--- src/rtl/surface_pooling_scanner.sv ---
// Sweeps the time-surface memory once per start, sums decayed values over
// POOL x POOL regions, then streams the region sums over valid/ready.
module surface_pooling_scanner #(
  parameter int GRID_SIZE  = 16,
  parameter int ADDR_BITS  = 8,
  parameter int VALUE_BITS = 8,
  parameter int POOL       = 4,
  parameter int SUM_BITS   = 12,
  localparam int REG_SIDE  = GRID_SIZE / POOL,
  localparam int NREG      = REG_SIDE * REG_SIDE,
  localparam int IDX_BITS  = $clog2(NREG)
) (
  input  logic                  clk,
  input  logic                  rst,
  input  logic                  start,
  output logic                  busy,
  output logic                  rd_en,
  output logic [ADDR_BITS-1:0]  rd_addr,
  input  logic [VALUE_BITS-1:0] rd_value,
  output logic                  feat_valid,
  input  logic                  feat_ready,
  output logic [SUM_BITS-1:0]   feat_data,
  output logic [IDX_BITS-1:0]   feat_index,
  output logic                  feat_last,
  output logic                  done,
  output logic [1:0]            dbg_state
);

  // Handshake: a feature word transfers in any cycle where feat_valid and
  // feat_ready are both high; while feat_valid is high and feat_ready is low,
  // feat_data/feat_index/feat_last hold and feat_valid does not drop.

  typedef enum logic [1:0] {
    ST_IDLE   = 2'd0,
    ST_SCAN   = 2'd1,
    ST_DRAIN  = 2'd2,
    ST_OUTPUT = 2'd3
  } state_t;

  localparam logic [ADDR_BITS-1:0] POOL_A    = ADDR_BITS'(POOL);
  localparam logic [ADDR_BITS-1:0] GRID_A    = ADDR_BITS'(GRID_SIZE);
  localparam logic [ADDR_BITS-1:0] RSIDE_A   = ADDR_BITS'(REG_SIDE);
  localparam logic [ADDR_BITS-1:0] POOL_MAX  = ADDR_BITS'(POOL - 1);
  localparam logic [ADDR_BITS-1:0] RSIDE_MAX = ADDR_BITS'(REG_SIDE - 1);
  localparam logic [IDX_BITS-1:0]  IDX_LAST  = IDX_BITS'(NREG - 1);

  state_t state_q, state_d;
  logic   drain_q, drain_d;

  // Scan position of the address currently on rd_addr.
  logic [ADDR_BITS-1:0] cx_q, cx_d, cy_q, cy_d, rx_q, rx_d, ry_q, ry_d;
  logic [ADDR_BITS-1:0] cx_n, cy_n, rx_n, ry_n;

  logic                 busy_q, busy_d;
  logic                 rd_en_q, rd_en_d;
  logic [ADDR_BITS-1:0] rd_addr_q, rd_addr_d;
  logic                 feat_valid_q, feat_valid_d;
  logic [SUM_BITS-1:0]  feat_data_q, feat_data_d;
  logic [IDX_BITS-1:0]  feat_index_q, feat_index_d;
  logic                 feat_last_q, feat_last_d;
  logic                 done_q, done_d;

  // Return-path tags: stage 2 lines up with rd_value for the same sample.
  logic                t1_valid_q, t1_valid_d, t2_valid_q, t2_valid_d;
  logic                t1_last_q, t1_last_d, t2_last_q, t2_last_d;
  logic [IDX_BITS-1:0] t1_region_q, t1_region_d, t2_region_q, t2_region_d;

  logic [SUM_BITS-1:0] acc_q, acc_d;
  logic [SUM_BITS-1:0] value_ext;
  logic [SUM_BITS-1:0] sum_buf_q [NREG];
  logic                buf_we;
  logic [IDX_BITS-1:0] buf_waddr;
  logic [SUM_BITS-1:0] buf_wdata;

  logic scan_last;

  function automatic logic [ADDR_BITS-1:0] addr_of(
    input logic [ADDR_BITS-1:0] ry,
    input logic [ADDR_BITS-1:0] rx,
    input logic [ADDR_BITS-1:0] cy,
    input logic [ADDR_BITS-1:0] cx
  );
    return (ry * POOL_A + cy) * GRID_A + rx * POOL_A + cx;
  endfunction

  assign value_ext = {{(SUM_BITS-VALUE_BITS){1'b0}}, rd_value};
  assign scan_last = (cx_q == POOL_MAX) && (cy_q == POOL_MAX) &&
                     (rx_q == RSIDE_MAX) && (ry_q == RSIDE_MAX);

  // Region-major stepping: cx fastest, then cy, rx, ry.
  always_comb begin
    cx_n = cx_q + ADDR_BITS'(1);
    cy_n = cy_q;
    rx_n = rx_q;
    ry_n = ry_q;
    if (cx_q == POOL_MAX) begin
      cx_n = '0;
      cy_n = cy_q + ADDR_BITS'(1);
      if (cy_q == POOL_MAX) begin
        cy_n = '0;
        rx_n = rx_q + ADDR_BITS'(1);
        if (rx_q == RSIDE_MAX) begin
          rx_n = '0;
          ry_n = ry_q + ADDR_BITS'(1);
        end
      end
    end
  end

  always_comb begin
    t1_valid_d  = (state_q == ST_SCAN);
    t1_last_d   = (cx_q == POOL_MAX) && (cy_q == POOL_MAX);
    t1_region_d = IDX_BITS'(ry_q * RSIDE_A + rx_q);
    t2_valid_d  = t1_valid_q;
    t2_last_d   = t1_last_q;
    t2_region_d = t1_region_q;

    acc_d     = acc_q;
    buf_we    = 1'b0;
    buf_waddr = t2_region_q;
    buf_wdata = acc_q + value_ext;
    if (t2_valid_q) begin
      if (t2_last_q) begin
        buf_we = 1'b1;
        acc_d  = '0;
      end else begin
        acc_d = acc_q + value_ext;
      end
    end
  end

  always_comb begin
    state_d      = state_q;
    drain_d      = drain_q;
    cx_d         = cx_q;
    cy_d         = cy_q;
    rx_d         = rx_q;
    ry_d         = ry_q;
    rd_en_d      = rd_en_q;
    rd_addr_d    = rd_addr_q;
    feat_valid_d = feat_valid_q;
    feat_data_d  = feat_data_q;
    feat_index_d = feat_index_q;
    feat_last_d  = feat_last_q;
    done_d       = 1'b0;

    case (state_q)
      ST_IDLE: begin
        if (start) begin
          state_d   = ST_SCAN;
          cx_d      = '0;
          cy_d      = '0;
          rx_d      = '0;
          ry_d      = '0;
          rd_en_d   = 1'b1;
          rd_addr_d = '0;
        end
      end
      ST_SCAN: begin
        if (scan_last) begin
          state_d = ST_DRAIN;
          drain_d = 1'b0;
        end else begin
          cx_d      = cx_n;
          cy_d      = cy_n;
          rx_d      = rx_n;
          ry_d      = ry_n;
          rd_addr_d = addr_of(ry_n, rx_n, cy_n, cx_n);
        end
      end
      ST_DRAIN: begin
        // Two cycles with the last address held let the final samples land.
        if (drain_q) begin
          state_d      = ST_OUTPUT;
          rd_en_d      = 1'b0;
          rd_addr_d    = '0;
          feat_valid_d = 1'b1;
          feat_index_d = '0;
          feat_data_d  = sum_buf_q[0];
          feat_last_d  = (IDX_LAST == '0);
        end else begin
          drain_d = 1'b1;
        end
      end
      ST_OUTPUT: begin
        if (feat_valid_q && feat_ready) begin
          if (feat_index_q == IDX_LAST) begin
            state_d      = ST_IDLE;
            feat_valid_d = 1'b0;
            feat_data_d  = '0;
            feat_index_d = '0;
            feat_last_d  = 1'b0;
            done_d       = 1'b1;
          end else begin
            feat_index_d = feat_index_q + IDX_BITS'(1);
            feat_data_d  = sum_buf_q[feat_index_d];
            feat_last_d  = (feat_index_d == IDX_LAST);
          end
        end
      end
      default: state_d = ST_IDLE;
    endcase

    busy_d = (state_d != ST_IDLE);
  end

  always_ff @(posedge clk) begin
    if (rst) begin
      state_q      <= ST_IDLE;
      drain_q      <= 1'b0;
      cx_q         <= '0;
      cy_q         <= '0;
      rx_q         <= '0;
      ry_q         <= '0;
      busy_q       <= 1'b0;
      rd_en_q      <= 1'b0;
      rd_addr_q    <= '0;
      feat_valid_q <= 1'b0;
      feat_data_q  <= '0;
      feat_index_q <= '0;
      feat_last_q  <= 1'b0;
      done_q       <= 1'b0;
      t1_valid_q   <= 1'b0;
      t1_last_q    <= 1'b0;
      t1_region_q  <= '0;
      t2_valid_q   <= 1'b0;
      t2_last_q    <= 1'b0;
      t2_region_q  <= '0;
      acc_q        <= '0;
    end else begin
      state_q      <= state_d;
      drain_q      <= drain_d;
      cx_q         <= cx_d;
      cy_q         <= cy_d;
      rx_q         <= rx_d;
      ry_q         <= ry_d;
      busy_q       <= busy_d;
      rd_en_q      <= rd_en_d;
      rd_addr_q    <= rd_addr_d;
      feat_valid_q <= feat_valid_d;
      feat_data_q  <= feat_data_d;
      feat_index_q <= feat_index_d;
      feat_last_q  <= feat_last_d;
      done_q       <= done_d;
      t1_valid_q   <= t1_valid_d;
      t1_last_q    <= t1_last_d;
      t1_region_q  <= t1_region_d;
      t2_valid_q   <= t2_valid_d;
      t2_last_q    <= t2_last_d;
      t2_region_q  <= t2_region_d;
      acc_q        <= acc_d;
    end
  end

  // Sum buffer needs no reset: every entry is rewritten before it is shown.
  always_ff @(posedge clk) begin
    if (buf_we) begin
      sum_buf_q[buf_waddr] <= buf_wdata;
    end
  end

  assign busy       = busy_q;
  assign rd_en      = rd_en_q;
  assign rd_addr    = rd_addr_q;
  assign feat_valid = feat_valid_q;
  assign feat_data  = feat_data_q;
  assign feat_index = feat_index_q;
  assign feat_last  = feat_last_q;
  assign done       = done_q;
  assign dbg_state  = state_q;

endmodule

--- config.mk ---
export PLATFORM = ihp-sg13g2
export DESIGN_NAME = surface_pooling_scanner
export DESIGN_NICKNAME = d
export VERILOG_FILES = /design/src/rtl/surface_pooling_scanner.sv
export SDC_FILE = /design/constraint.sdc
export NUM_CORES = 1
export LEC_CHECK = 0
export ABC_AREA = 1
export BUFFER_PORTS_ARGS = -buffer_cell sg13g2_buf_2
export CAP_MARGIN = 20
export CORE_MARGIN = 22
export CORE_UTILIZATION = 55
export DETAILED_ROUTE_END_ITERATION = 8
export GPL_TIMING_DRIVEN = 1
export PLACE_DENSITY = 0.84
export REMOVE_ABC_BUFFERS = 1
export SYNTH_ARGS = -nofsm -noshare
export SYNTH_HDL_FRONTEND = slang
export SYNTH_SLANG_ARGS = --single-unit
--- constraint.sdc ---
create_clock -name clk -period 2.1 [get_ports clk]
set_clock_uncertainty 0.1 [all_clocks]
set_input_delay 0.42 -clock clk [delete_from_list [all_inputs] [get_ports clk]]
set_output_delay 0.42 -clock clk [all_outputs]
set_load 0.01 [all_outputs]
# Word-level counts from Yosys, hierarchy flattened
# Memory sizes are Yosys's and may differ from the RTL's.
# Index checks and enable logic that the tools add are counted.
word_totals:
  out_inout_bits: 31
  in_bits: 12
  regBits: 88
  memories: 1
  word_cells: 127
  ram_bits: 192
memory_table:
  columns: ["name", "words", "width", "read_ports", "rd_clocked_by_memory_dff", "wr", "line_no", "rtl"]
  rows:
  - ["sum_buf_q", 16, 12, 2, 0, 1, "70", "logic [SUM_BITS-1:0] sum_buf_q [NREG];"]
classes:
  n_reduce_logical: 20
  n_mux: 53
  eq_ne: 18
  n_addsub: 10
  n_bitwise: 2
ops:
  columns: ["op", "count"]
  rows:
  - ["two-way mux 8 bit", 16]
  - ["case mux 8 bit (2 select lines)", 4]
  - ["two-way mux 12 bit", 4]
  - ["adder 8 x 1 -> 8 bit (second input constant)", 4]
  - ["equality test 8 x 2 -> 1 bit (second input constant)", 4]
  - ["case mux 12 bit (2 select lines)", 1]
  - ["case mux 8 bit (3 select lines)", 1]
  - ["adder 8 bit", 2]
  - ["two-way mux 1 bit", 13]
  - ["adder 12 x 8 -> 12 bit", 1]
  - ["two-way mux 4 bit", 3]
  - ["two-way mux 2 bit", 5]
  - ["inequality test 2 bit (second input constant)", 5]
  - ["nonzero test 2 bit", 5]
  - ["AND reduction 3 bit", 3]
  - ["adder 4 bit", 2]
  - ["equality test 4 bit (second input constant)", 2]
  - ["inequality test 2 x 1 -> 1 bit (second input constant)", 4]
  - ["case mux 1 bit (2 select lines)", 4]
  - ["case mux 2 bit (4 select lines)", 1]
  - ["case mux 4 bit (2 select lines)", 1]
  - ["AND reduction 4 bit", 2]
  - ["AND reduction 6 bit", 1]
  - ["AND reduction 5 bit", 1]
  - ["other kinds (9)", 14]

# Logic depth before layout (Yosys ltp)
# Gate-level depths: netlist (run 1).
depth:
  word_depth: 9
  depth_mapped: 18
  mapped_depth_nobuf: 18

# Worst setup path before layout (run 1)
# No wires, ideal clock.
synth_timing:
  path_type: "input -> register"
  start: "input port rd_value[0]"
  end: "memory sum_buf_q[12][11]"
  setup_ns: 0.123
  required_time_ns: 1.877
  arrival_ns: 1.604
  path_buffers: 1
  slack_ns: 0.274
  cell_stages: 17
  path_cell_list: "nand2_2 > o21ai_1 > nand2_2 > nand2_2 > nand2_2 > nand2_2 > nand2_1 > nand2b_2 > nand3_1 > a21oi_2 > nand2_2 > nor2_2 > nand2_2 > nand2b_2 > nand2_2 > buf_8 > a21oi_2"
synth_via:
  elab_chain_len: 1
synth_lines:
  columns: ["item", "line_no", "rtl"]
  rows:
  - ["start, declared", "19", "input logic [VALUE_BITS-1:0] rd_value,"]
  - ["adder 12 x 8 -> 12 bit", "121", "buf_wdata = acc_q + value_ext;"]
  - ["end, declared", "70", null]
# Every way passes these cells.

# Final worst setup path (run 1)
layout_timing:
  start: "register feat_index_q[0], in the netlist feat_index[0]"
  end: "register feat_data_q[7], in the netlist feat_data[7]"
layout_via:
  elab_chain_len: 5
  elab_cells_between_ends: 6
  cone_classes: "1 x add/sub; 1 x eq/ne; 3 x mux; 1 x memory"
layout_lines:
  columns: ["item", "line_no", "rtl"]
  rows:
  - ["start, declared", "59", "logic [IDX_BITS-1:0] feat_index_q, feat_index_d;"]
  - ["start signal, assigned", "242", "feat_index_q <= feat_index_d;"]
  - ["adder 4 x 1 -> 4 bit", "195", "feat_index_d = feat_index_q + IDX_BITS'(1);"]
  - ["memory read (16 x 12 bit)", null, null]
  - ["two-way mux 12 bit *", "187", "if (feat_index_q == IDX_LAST) begin"]
  - ["two-way mux 12 bit *", "186", "if (feat_valid_q && feat_ready) begin"]
  - ["case mux 12 bit (2 select lines) *", "147", "case (state_q)"]
  - ["end signal, assigned", "241", "feat_data_q <= feat_data_d;"]
  - ["end, declared", "58", "logic [SUM_BITS-1:0] feat_data_q, feat_data_d;"]
# Every way passes the cells marked *; elsewhere a longest branch is shown, timed or not. The select of a mux whose other input is x is not followed.
# A chain may end at the register's enable or synchronous reset.

==> results summary, run 1 <==
The routed length per instance came out at 26.4 um. The vertical extent of the die is 256 um. The buffer depth of the longest clock path is 3.

The worst setup path is of the register to register kind. The cell area after synthesis came out at 24700 sq um. The most common cell after layout, fill and taps aside is sg13g2_tiehi. The growth of design area from synthesis to finish is 20.3%.

The number of iterations in the first detailed-routing pass came out at 5. The slew at the pin closest to its max-slew limit is 557 ps. For this run, the number of Yosys warnings is 1. In this run the worst hold path is classified as register to register. Setup violations remaining at the end of the flow were counted as 0.

The run finished with clean final reports. The maximum number of pins on one net before global-route repair is 9. The cell count after placement is 1887. The number of tap cells inserted came out at 0.

Power spread over the standard cell area amounts to 397 nW/um^2. The total vias in the final route came out at 11800. The endpoint kind of the worst setup timing path is a register. The area share of xor/xnor cells in the synthesized design came out at 0.0158. The detailed-placement wirelength estimate is 38.7 mm.

Buffers placed on the I/O ports in this run total 42. The main combinational cell family by area after synthesis is simple AND/OR/NAND/NOR gates. The critical-path maximum fanout is 8. The final setup TNS is 0 ps. The TritonCTS clock tree is built. The number of antenna violations at the first check in global routing came to 0. The tool flagged a number of max-cap violations equal to 0. The gate count of the mapped netlist came out at 1505. The compound-gate portion of the synthesized area is 0.148. The number of max-slew violations in the final report came out at 0. The Metal4 wire length came out at 2.77 mm. The final weighted congestion in routability-driven placement came out at 0.498.

The number of sinks on the clock net came out at 280. The mean area per synthesized cell is 16.4 sq um. The count of different cell masters after synthesis came out at 37. The endpoint of the worst-slack reg-to-reg timing path is feat_data[7].

The count of H-tree levels built during CTS is 3. Setup repair after global routing left no endpoint under its margin. TritonCTS created 44 clock buffers. The library cells used most frequently in the layout, excluding fill and tap cells, are 280 x sg13g2_tiehi, 279 x sg13g2_dfrbpq_1, 234 x sg13g2_nor2_1.

For the worst setup path, the data required time is 2180 ps. Of the post-synthesis cell area, the part taken by muxes is 0.0330. The leakage power summed over all cells is 1.08 uW. The number of nets in the final layout is 1950. The worst flop-to-flop path startpoint is feat_index[0]. The total routing resource utilization after global routing came out at 0.103. The I/O pin total came out at 43. The cell sitting at the root of the clock tree is a sg13g2_buf_8.

The worst setup path is launched from a register. The chip width came out at 256 um. The worst register-to-register path has a depth of 11. The worst slack after detailed placement came out at -27.3 ps. The number of design-rule violations left by the first detailed-router iteration is 759. The maximum frequency from static timing analysis came out at 521 MHz. The number of flip-flops and latches in the synthesized netlist is 280. The remaining global-route overflow is 0. In this run the register-to-register setup slack is 180 ps. The critical path data arrival time is 2000 ps.

The starting density of the core came out at 0.562. The Metal2 layer wirelength in the final routing is 26.4 mm. The count of cells in the finished layout, fillers not included, comes to 1941. Clock-pin slew was measured on the worst setup and hold paths at 30 ps.

The post-synthesis share of cell area spent on and, or, nand and nor gates is 0.199. The number of max-fanout violations in the final report is 0. The cell depth of the worst min-delay path is 1. The worst setup margin came out at 181 ps.

The origin of the worst min-delay path is t1_last_q. The count of standard-cell rows is 55. The count of endpoints failing hold in the final timing report is 0. The ratio of cells with drive above 1 in the final layout came out at 0.103. The total die area is 65600 sq um. Once detail routing completed, the nets flagged for antenna violations numbered 0. In the detailed route, the total length drawn on Metal3 is 22.1 mm.

The source-to-sink clock delay at the later pin of the worst-skew pair came out at 310 ps. The max-slew headroom at the worst pin is 0.778. The clock period minus worst slack is 1920 ps.

The core region is 44000 sq um. The fraction of the cycle the final worst path needs came out at 0.914. The detail-routed via count per cell is 6.06.

Summed over all layers, the routed wires come to 51.3 mm. The via count of the first global-routing pass came to 11700. The worst ir drop on vdd came out at 8.89 mV. The post-detailed-route DRC marker count is 0. The sequential share of the synthesized area is 0.554. The sink of the worst hold path is t2_last_q.

The first-pass GRT wire length came out at 79.8 mm. The number of diodes is 0.
## how the worst max path moves through the flow
| stage | startpoint | to | cells past startpoint |
|---|---|---|---|
| after floorplan | feat_index[0] | feat_data[10] | 10 |
| after CTS | cy_q[0] | ry_q[7] | 15 |
| after global placement | rd_value[0] | sum_buf_q[3][10] | 18 |
| after global routing | cx_q[0] | ry_q[7] | 15 |
| final | feat_index[0] | feat_data[7] | 11 |
| after detailed placement | rd_value[0] | sum_buf_q[3][10] | 18 |
## power breakdown
part	total, uW	switching (uW)	internal (uW)
Combinational	294	218	75.4
Clock	4640	1570	3070
Sequential	6880	21.3	6860
Total	11800	1810	10000
## flip-flops by register name, summed over array words and instances (netlist names), 2 cells and up
name / flops
rx_q: 8
dbg_state: 2
acc_q: 12
ry_q: 8
cy_q: 8
rd_addr: 8
buf_waddr: 4
t1_region_q: 4
cx_q: 8
feat_index: 4
feat_data: 12
sum_buf_q: 192
## metal layers
| metal | track usage | up-vias | share of wire |
|---|---|---|---|
| Metal3 | 0.159 | 468 | 0.43 |
| Metal5 | 0 | - | 0.00043 |
| Metal2 | 0.258 | 5378 | 0.51 |
| Metal4 | 0.00406 | 4 | 0.054 |
| Metal1 | - | 5919 | - |
## layout make-up
class | instances | area, sq um
fill | 2035 | 14300
sequential | 280 | 13700
multi-input combinational | 1042 | 9790
tie | 280 | 2030
clock buffer | 49 | 2030
timing repair buffer | 197 | 1660
inverter | 93 | 526
## repair_timing
item | CTS | global route
setup buffers | 0 | 5
hold buffers | 0 | 0
endpoints found under the setup margin | 0 | 10
gates resized for setup | 0 | 4
hold endpoints to repair | 0 | 0
## cell families (layout without fill, tap and decap cells)
kind of cell              count (synthesis)  count (layout)
AOI/OAI and AO/OA                       367             367
xor gates and xnor gates                 27              27
buffers and inverters                   182             339
DFF                                     280             280
muxes                                    45              45
other                                     1             280
and+or+nand+nor                         603             603
## synth_stat cells (all sizes together)
cell | instances | share of area
dfrbpq | 280 | 0.55
nor2 | 248 | 0.075
a21oi | 232 | 0.090
nand2 | 192 | 0.059
inv | 93 | 0.021
a22oi | 91 | 0.040
buf | 89 | 0.028
nand3 | 75 | 0.028
mux2 | 45 | 0.033
o21ai | 34 | 0.012
nor3 | 20 | 0.0076
nand4 | 17 | 0.0075
xnor2 | 17 | 0.010
nor2b | 16 | 0.0060
nand2b | 12 | 0.0051
xor2 | 10 | 0.0059
a21o | 8 | 0.0041
nand3b | 5 | 0.0026
nor4 | 5 | 0.0031
and2 | 4 | 0.0015
and3 | 4 | 0.0021
or2 | 4 | 0.0015
a221oi | 2 | 0.0012
or3 | 1 | 0.00051
tiehi | 1 | 0.00029
## critical path: stages (launching register included)
cell and delay (ps):
sg13g2_dfrbpq_1 230, sg13g2_nand2_1 70, sg13g2_inv_1 170, sg13g2_nand2_1 90, sg13g2_nand2_1 140, sg13g2_inv_1 280, sg13g2_buf_4 230, sg13g2_buf_2 110
sg13g2_nand4_1 120, sg13g2_nand3_1 60, sg13g2_a21o_1 130, sg13g2_a21oi_1 70
## stage by stage
| stage | instance area, sq um | util | total power [uW] | hold WS (ps) |
|---|---|---|---|---|
| global route | 29800 | 0.676 | 12000 | 173 |
| global placement | 27700 | 0.629 | 7200 | 148 |
| finish | 29800 | 0.676 | 11800 | 157 |
| CTS | 29700 | 0.675 | 11800 | 158 |
| detailed placement | 27700 | 0.629 | 7210 | 150 |
| floorplan | 26100 | - | 7090 | 143 |
Note: power is estimated with default switching activity, not from simulation.
==> run 2, diff against run 1 <==
--- a/config.mk
+++ b/config.mk
@@ -15,4 +15,5 @@
 export PLACE_DENSITY = 0.84
 export REMOVE_ABC_BUFFERS = 1
+export SETUP_SLACK_MARGIN = 0.2
 export SYNTH_ARGS = -nofsm -noshare
 export SYNTH_HDL_FRONTEND = slang
==> constraint.sdc (replaced) <==
create_clock -name clk -period 2.1 [get_ports clk]
set_clock_uncertainty 0.1 [all_clocks]
set_input_delay 0.21 -clock clk [delete_from_list [all_inputs] [get_ports clk]]
set_output_delay 0.21 -clock clk [all_outputs]
set_load 0.01 [all_outputs]
==> results summary, run 2 (same netlist as run 1, synthesis figures left out) <==
The run finished with clean final reports. The total vias in the final route came out at 11800 (+0.53%). The critical path data arrival time is 1940 ps (-60 ps). The classification of the worst setup path is register to register.

The final weighted congestion in routability-driven placement came to 0.498 (about the same). The vertical extent of the die came to 256 um (unchanged). The buffer depth of the longest clock path is 3 (unchanged).

The first-pass GRT wire length is 77.9 mm (-2.4%). The remaining global-route overflow came out at 0 (unchanged). The worst ir drop on vdd came out at 9.70 mV (+9.1%).

The number of buffer cells added on primary ports is 42 (unchanged). The I/O pin total came out at 43 (unchanged). The flip-flop count of the largest register, all copies and words added is 192 (unchanged). The detailed-placement wirelength estimate was 38.5 mm (-0.38%). The worst reg-to-reg path cell count came out at 15 (+4).

The starting density of the core is 0.562 (unchanged). The fraction of the cycle the final worst path needs came out at 0.883 (-0.0304). The maximum frequency from static timing analysis is 539 MHz (+3.4%).

The number of antenna violations at the first check in global routing is 0 (unchanged). The cell depth of the worst min-delay path is 3 (+2). The clock period minus worst slack is 1860 ps (-63.9 ps). The growth of design area from synthesis to finish came out at 21.7%. The total detailed-routing wirelength is 50.9 mm (-0.73%).

The count of endpoints failing hold in the final timing report came out at 0 (unchanged). The worst-case register-to-register setup slack is 240 ps (+60 ps). The critical-path maximum fanout came out at 5 (-3). The number of diodes came out at 0 (unchanged). The number of antenna-violating nets in the routed design is 0 (unchanged). The core area is 44000 sq um (unchanged). The worst slack after detailed placement is 150 ps (+177 ps).

The area taken by multi-input logic gates is 9860 sq um (+0.65%). The number of setup violations in the final report was 0 (unchanged). The number of tap cells inserted came to 0 (unchanged). The endpoint kind of the worst setup timing path is a register. The leakage power summed over all cells was 1.07 uW (-0.91%). The tightest min-delay check is of the primary input to register type. The number of filler instances in the final layout is 2004 (-1.5%).

The worst flop-to-flop path startpoint is cx_q[3]. The number of nets in the final layout came out at 1978 (+1.4%). TritonCTS built the clock tree. The number of iterations in the first detailed-routing pass was 5 (unchanged). The slew at the pin closest to its max-slew limit was 435 ps (-122 ps).

The number of sinks on the clock net came out at 280 (unchanged). The library cell used most frequently in the layout, excluding fill and tap cells, is sg13g2_tiehi. The origin of the worst min-delay path is feat_ready.

The ratio of cells with drive above 1 in the final layout came out at 0.118 (+0.0158). The number of max-fanout violations in the final report was 0 (unchanged). The area taken by flip-flops and latches was 13700 sq um (+0.15%). For hold timing, the worst endpoint is done. The count of standard-cell rows was 55 (unchanged). The maximum number of pins on one net before global-route repair is 9 (unchanged). The instance area after placement came out at 27600 sq um (-0.16%). The via count of the first global-routing pass came out at 11700 (-0.31%). The worst setup margin is 245 ps (+63.9 ps). The total routing resource utilization after global routing came out at 0.0997 (-0.00289). The number of design-rule violations left by the first detailed-router iteration was 841 (+11%).

The register with the most flip-flops in the final layout is sum_buf_q. The sort of element at the start of the critical path is a register. The final non-filler cell total is 1969 (+1.4%).

The count of max-cap constraint violations is 0 (unchanged). The cell count after placement came out at 1883 (-0.21%). The library cells used most frequently in the layout, excluding fill and tap cells, are 280 x sg13g2_tiehi, 268 x sg13g2_dfrbpq_1, 225 x sg13g2_nor2_1.

The max-slew headroom at the worst pin was 0.827 (+0.0487). The number of max-slew violations in the final report is 0 (unchanged). The count of H-tree levels built during CTS is 3 (unchanged). The number of clock buffers inserted by TritonCTS was 44 (unchanged).

Clock tree synthesis selected as its root buffer the cell sg13g2_buf_8. The total power per unit cell area came out at 392 nW/um^2 (-1.2%). The total die area came out at 65600 sq um (unchanged). Setup repair after global routing could not meet its margin everywhere.

The clock-pin transition on the worst setup and hold timing paths is 30 ps (about the same). The detail-routed via count per cell came to 6.01 (-0.90%). The finished layout cell area is 30100 sq um (+1.2%).

The endpoint of the worst-slack reg-to-reg timing path is rd_addr[7]. The source-to-sink clock delay at the later pin of the worst-skew pair is 300 ps (about the same). The chip width came out at 256 um (unchanged).

The post-detailed-route DRC marker count came out at 0 (unchanged). The routed length per instance came out at 25.9 um (-2.1%). The required time reported for the critical path endpoint came to 2180 ps (about the same).
-- run 2: changes by cell type in the layout (fill, tap and decap cells not counted), sizes merged --
| cell | delta |
|---|---|
| buf | +27 |
| dlygate4sd3 | +1 |
-- run 2: what timing repair did --
| item | CTS | global route |
|---|---|---|
| resized for setup | 1 | 53 |
| setup buffers | 1 | 35 |
| gates cloned | 0 | 0 |
| endpoints found under the hold margin | 1 | 0 |
| hold buffers | 1 | 0 |
| endpoints found under the setup margin | 7 | 127 |
| pin swaps | 1 | 25 |
-- run 2: cell type report --
cell class	count	share of cell area
Multi-Input combinational cell	1042	0.327
Tie cell	280	0.0675
Sequential cell	280	0.456
Inverter	93	0.0179
Clock buffer	49	0.0673
Timing Repair Buffer	225	0.0640
-- run 2: worst max-delay path by stage --
stage,startpoint,to,slack (ps),cells past startpoint
finish,cx_q[3],rd_addr[7],240,15
floorplan,feat_index[0],feat_data[10],-80,10
global route,cx_q[3],rd_addr[7],100,15
detailed placement,rd_value[0],sum_buf_q[2][10],150,18
global placement,rd_value[0],sum_buf_q[3][10],230,18
CTS,cx_q[0],cy_q[0],190,14
-- run 2: report_power, final --
| part | switching (uW) | internal [uW] |
|---|---|---|
| sequential | 20.2 | 6860 |
| combinational | 223 | 80.2 |
| clock | 1550 | 3070 |
-- run 2: worst max-delay path, stage by stage (launching register included) --
cell and delay (ps):
sg13g2_dfrbpq_1 220, sg13g2_nor2_2 120, sg13g2_nand2_2 90, sg13g2_nor2_2 110, sg13g2_buf_1 110, sg13g2_buf_1 80
sg13g2_xnor2_1 120, sg13g2_xnor2_1 120, sg13g2_a21oi_1 130, sg13g2_nand2_1 120, sg13g2_a21oi_2 130, sg13g2_inv_2 50
sg13g2_a21oi_1 70, sg13g2_nand2_1 60, sg13g2_nand3_1 40, sg13g2_a21oi_1 60
-- run 2: routing by layer --
layer	routed length, um	vias to the layer above	global-route usage	part of all wire
Metal5	28	-	0	0.00055
Metal3	22300	467	0.159	0.44
Metal1	-	5965	-	-
Metal2	25800	5396	0.246	0.51
Metal4	2820	3	0.00433	0.055
-- run 2: per-stage QoR --
step | utilization | setup TNS, ps | hold slack [ps] | total power [uW]
5_1_grt | 0.684 | 0 | 10.2 | 12000
3_3_place_gp | 0.628 | 0 | 148 | 7190
3_5_place_dp | 0.628 | 0 | 150 | 7200
6_report | 0.684 | 0 | 33.9 | 11800
4_1_cts | 0.675 | 0 | 1.89 | 11800
2_1_floorplan | - | -808 | 143 | 7090
==> run 3, diff against run 2 <==
Settings changed: CTS_CLUSTER_SIZE from default to 5, PLACE_DENSITY 0.84 to default, PLACE_DENSITY_LB_ADDON from default to 0.3.
Clock period 2.1 ns to 2.2 ns, I/O delays scaled along.
==> results summary, run 3 (same netlist as run 1, synthesis figures left out) <==
The number of nets in the final layout came to 1997 (+0.96%). The buffer depth of the longest clock path came out at 3 (unchanged). The relative contribution of combinational cells to total power came out at 0.022 (-0.004).

The leakage power summed over all cells was 1.04 uW (-2.6%). The cell count after placement came to 1879 (-0.21%). STA classifies the critical path startpoint as a register. The number of max-fanout violations in the final report is 0 (unchanged).

The sum of Metal3 wire segment lengths after detailed routing came out at 21.7 mm (-2.7%). The final non-filler cell total is 1983 (+0.71%). The detailed-placement wirelength estimate is 37.5 mm (-2.6%). The clock period minus worst slack came out at 1910 ps (+58.5 ps). The min-delay analysis places its worst path in the category primary input to register. The number of antenna-violating nets in the routed design is 0 (unchanged).

The worst ir drop on vdd is 7.69 mV (-21%). The maximum single-stage delay on the critical path is 200 ps (-20 ps). The net switching power of the design is 1940 uW (+8.1%).

The I/O pin total came out at 43 (unchanged). The most numerous cell type found on the critical path is sg13g2_nand2_2. TritonCTS built the clock tree. The portion of total power attributed to the clock network is 0.454 (+0.062). The worst flop-to-flop path startpoint is cx_q[1]. The register with the most flip-flops in the final layout is sum_buf_q. The number of design-rule violations left by the first detailed-router iteration came out at 775 (-7.8%). The core area was 44000 sq um (unchanged).

The area taken by flip-flops and latches is 13700 sq um (about the same). The Metal2 layer wirelength in the final routing is 26.5 mm (+2.8%). The max-slew headroom at the worst pin is 0.697 (-0.130). The origin of the worst min-delay path is start. The via count of the first global-routing pass is 11900 (+2.0%). The remaining global-route overflow was 0 (unchanged).

The maximum number of pins on one net before global-route repair came out at 9 (unchanged). The vertical extent of the die came to 256 um (unchanged). The count of max-cap constraint violations is 0 (unchanged).

The number of iterations in the first detailed-routing pass is 5 (unchanged). The sequential fraction of design power is 0.525 (-0.058). The flow ran to the end, and the final reports show no timing, DRC or antenna violations. The number of max-slew violations in the final report came out at 0 (unchanged).

The number of diodes is 0 (unchanged). The required time reported for the critical path endpoint came out at 2310 ps (+130 ps). The critical path goes through nand2_2 -> inv_4 -> nand2_2 -> nor2_2 -> buf_2 -> nand4_1 -> nand2_2 -> nand3_1 -> nand2_2 -> xnor2_1 -> inv_1 -> nor2_2 -> inv_2 -> o21ai_1 -> nand2_1 -> nand3_1 -> a21oi_1. The chip width is 256 um (unchanged). The routed length per instance was 25.7 um (-0.77%). The post-detailed-route DRC marker count is 0 (unchanged). The ratio of cells with drive above 1 in the final layout is 0.110 (-0.00790). The total vias in the final route was 11900 (+0.74%).

The number of tap cells inserted is 0 (unchanged). The slew at the pin closest to its max-slew limit was 760 ps (+325 ps). The kind of cell with the highest combined delay along the critical path is simple AND/OR/NAND/NOR gates. The source-to-sink clock delay at the later pin of the worst-skew pair came out at 330 ps (+30 ps). The critical-path maximum fanout was 6 (+1). The total routing resource utilization after global routing is 0.102 (+0.00226).

In the layout the commonest cells are 280 x sg13g2_tiehi, 272 x sg13g2_dfrbpq_1, 232 x sg13g2_nor2_1. The classification of the worst setup path is register to register. The number of clock buffers inserted by TritonCTS came out at 65 (+48%). The final weighted congestion in routability-driven placement came out at 0.498 (about the same).

The total die area is 65600 sq um (unchanged). The growth of design area from synthesis to finish came out at 24.0%. The sum of buffers and inverters on the critical path came out at 4 (+1). The count of endpoints failing hold in the final timing report is 0 (unchanged). The clock-pin transition on the worst setup and hold timing paths is 20 ps (about the same). The Metal4 wire length is 2.58 mm (-8.4%). The critical path starts at cx_q[1].

The area taken by multi-input logic gates came out at 9830 sq um (-0.30%). The worst setup path is captured at a register. The critical path data arrival time is 2020 ps (+80 ps). The total detailed-routing wirelength is 50.9 mm (about the same). The number of antenna violations at the first check in global routing came to 0 (unchanged).

In this run the clock root is driven by a sg13g2_buf_8. The final setup TNS came to 0 ps (unchanged). The total power per unit cell area came to 408 nW/um^2 (+4.2%). Setup repair after global routing could not meet its margin everywhere. The starting density of the core came to 0.562 (unchanged). The number of buffer cells added on primary ports came out at 42 (unchanged).

The fraction of the cycle the final worst path needs came to 0.870 (-0.0136). The slowest stage cell on the critical path is sg13g2_dfrbpq_1. The detail-routed via count per cell came out at 6.01 (about the same). The number of setup violations in the final report is 0 (unchanged).

The count of standard-cell rows is 55 (unchanged). The switching fraction of total power came out at 0.155 (+0.00292). The count of H-tree levels built during CTS is 3 (unchanged). The number of filler instances in the final layout is 1993 (-0.55%). The flip-flop count of the largest register, all copies and words added came out at 192 (unchanged). The maximum frequency from static timing analysis is 523 MHz (-3.1%). The number of sinks on the clock net came to 280 (unchanged). The most common cell after layout, fill and taps aside is sg13g2_tiehi. The first-pass GRT wire length came out at 79.6 mm (+2.2%). The internal power component is 10600 uW (+5.7%).
run 3: cell count changes in the layout (fill, tap and decap cells not counted), sizes merged:
cell | before | now
buf | 273 | 286
dlygate4sd3 | 1 | 2
run 3: path summary, 6_finish.rpt:
path,to,slack (ps),cells after the start
worst max-delay path,rd_addr[7],290,17
worst min-delay path,rd_en,70,3
worst max register to register,rd_addr[7],290,17
worst min register to register,buf_waddr[0],160,1
run 3: layer usage:
metal / GRT usage / part of all wire / vias to the layer above
Metal1: - / - / 6004
Metal2: 0.259 / 0.52 / 5466
Metal5: 0.000211 / 0.0026 / -
Metal3: 0.158 / 0.43 / 437
Metal4: 0.00140 / 0.051 / 12
run 3: power groups by stage:
stage / clock network (uW) / logic, uW / registers (uW)
after global routing: 5910 / 308 / 6570
after detailed placement: 0 / 253 / 6610
after global placement: 0 / 247 / 6610
after floorplan: 0 / 155 / 6610
after CTS: 5700 / 259 / 6570
final: 5680 / 273 / 6570
run 3: metrics by stage:
stage / hold WS [ps] / total power [uW] / setup WS, ps / utilization / instance area, sq um
floorplan: 143 / 6770 / 18.1 / - / 26100
global placement: 147 / 6860 / 291 / 0.625 / 27500
finish: 70.3 / 12500 / 286 / 0.697 / 30700
global route: 47.2 / 12800 / 148 / 0.697 / 30700
CTS: 54.4 / 12500 / 236 / 0.689 / 30300
detailed placement: 148 / 6870 / 166 / 0.625 / 27500
run 3: worst min-delay path: cells and delay by family:
| family | cells | cell delay, ps |
|---|---|---|
| compound gates | 1 | 80 |
| buf+inv | 1 | 60 |
| simple gates | 1 | 100 |
run 3: repair_timing:
item                       4_1_cts  5_1_grt
pin swaps                        3       26
setup buffers                    4       33
setup endpoints to repair        9       70
hold endpoints to repair         5        0
resized for setup                2       28
hold buffers                     2        0
run 3: cell type report:
cell class              instances  area share
inverters                      93      0.0172
repair buffers                223      0.0587
multi-input cells            1042       0.320
clock buffers                  65      0.0897
flip-flops and latches        280       0.448
tie cells                     280      0.0663
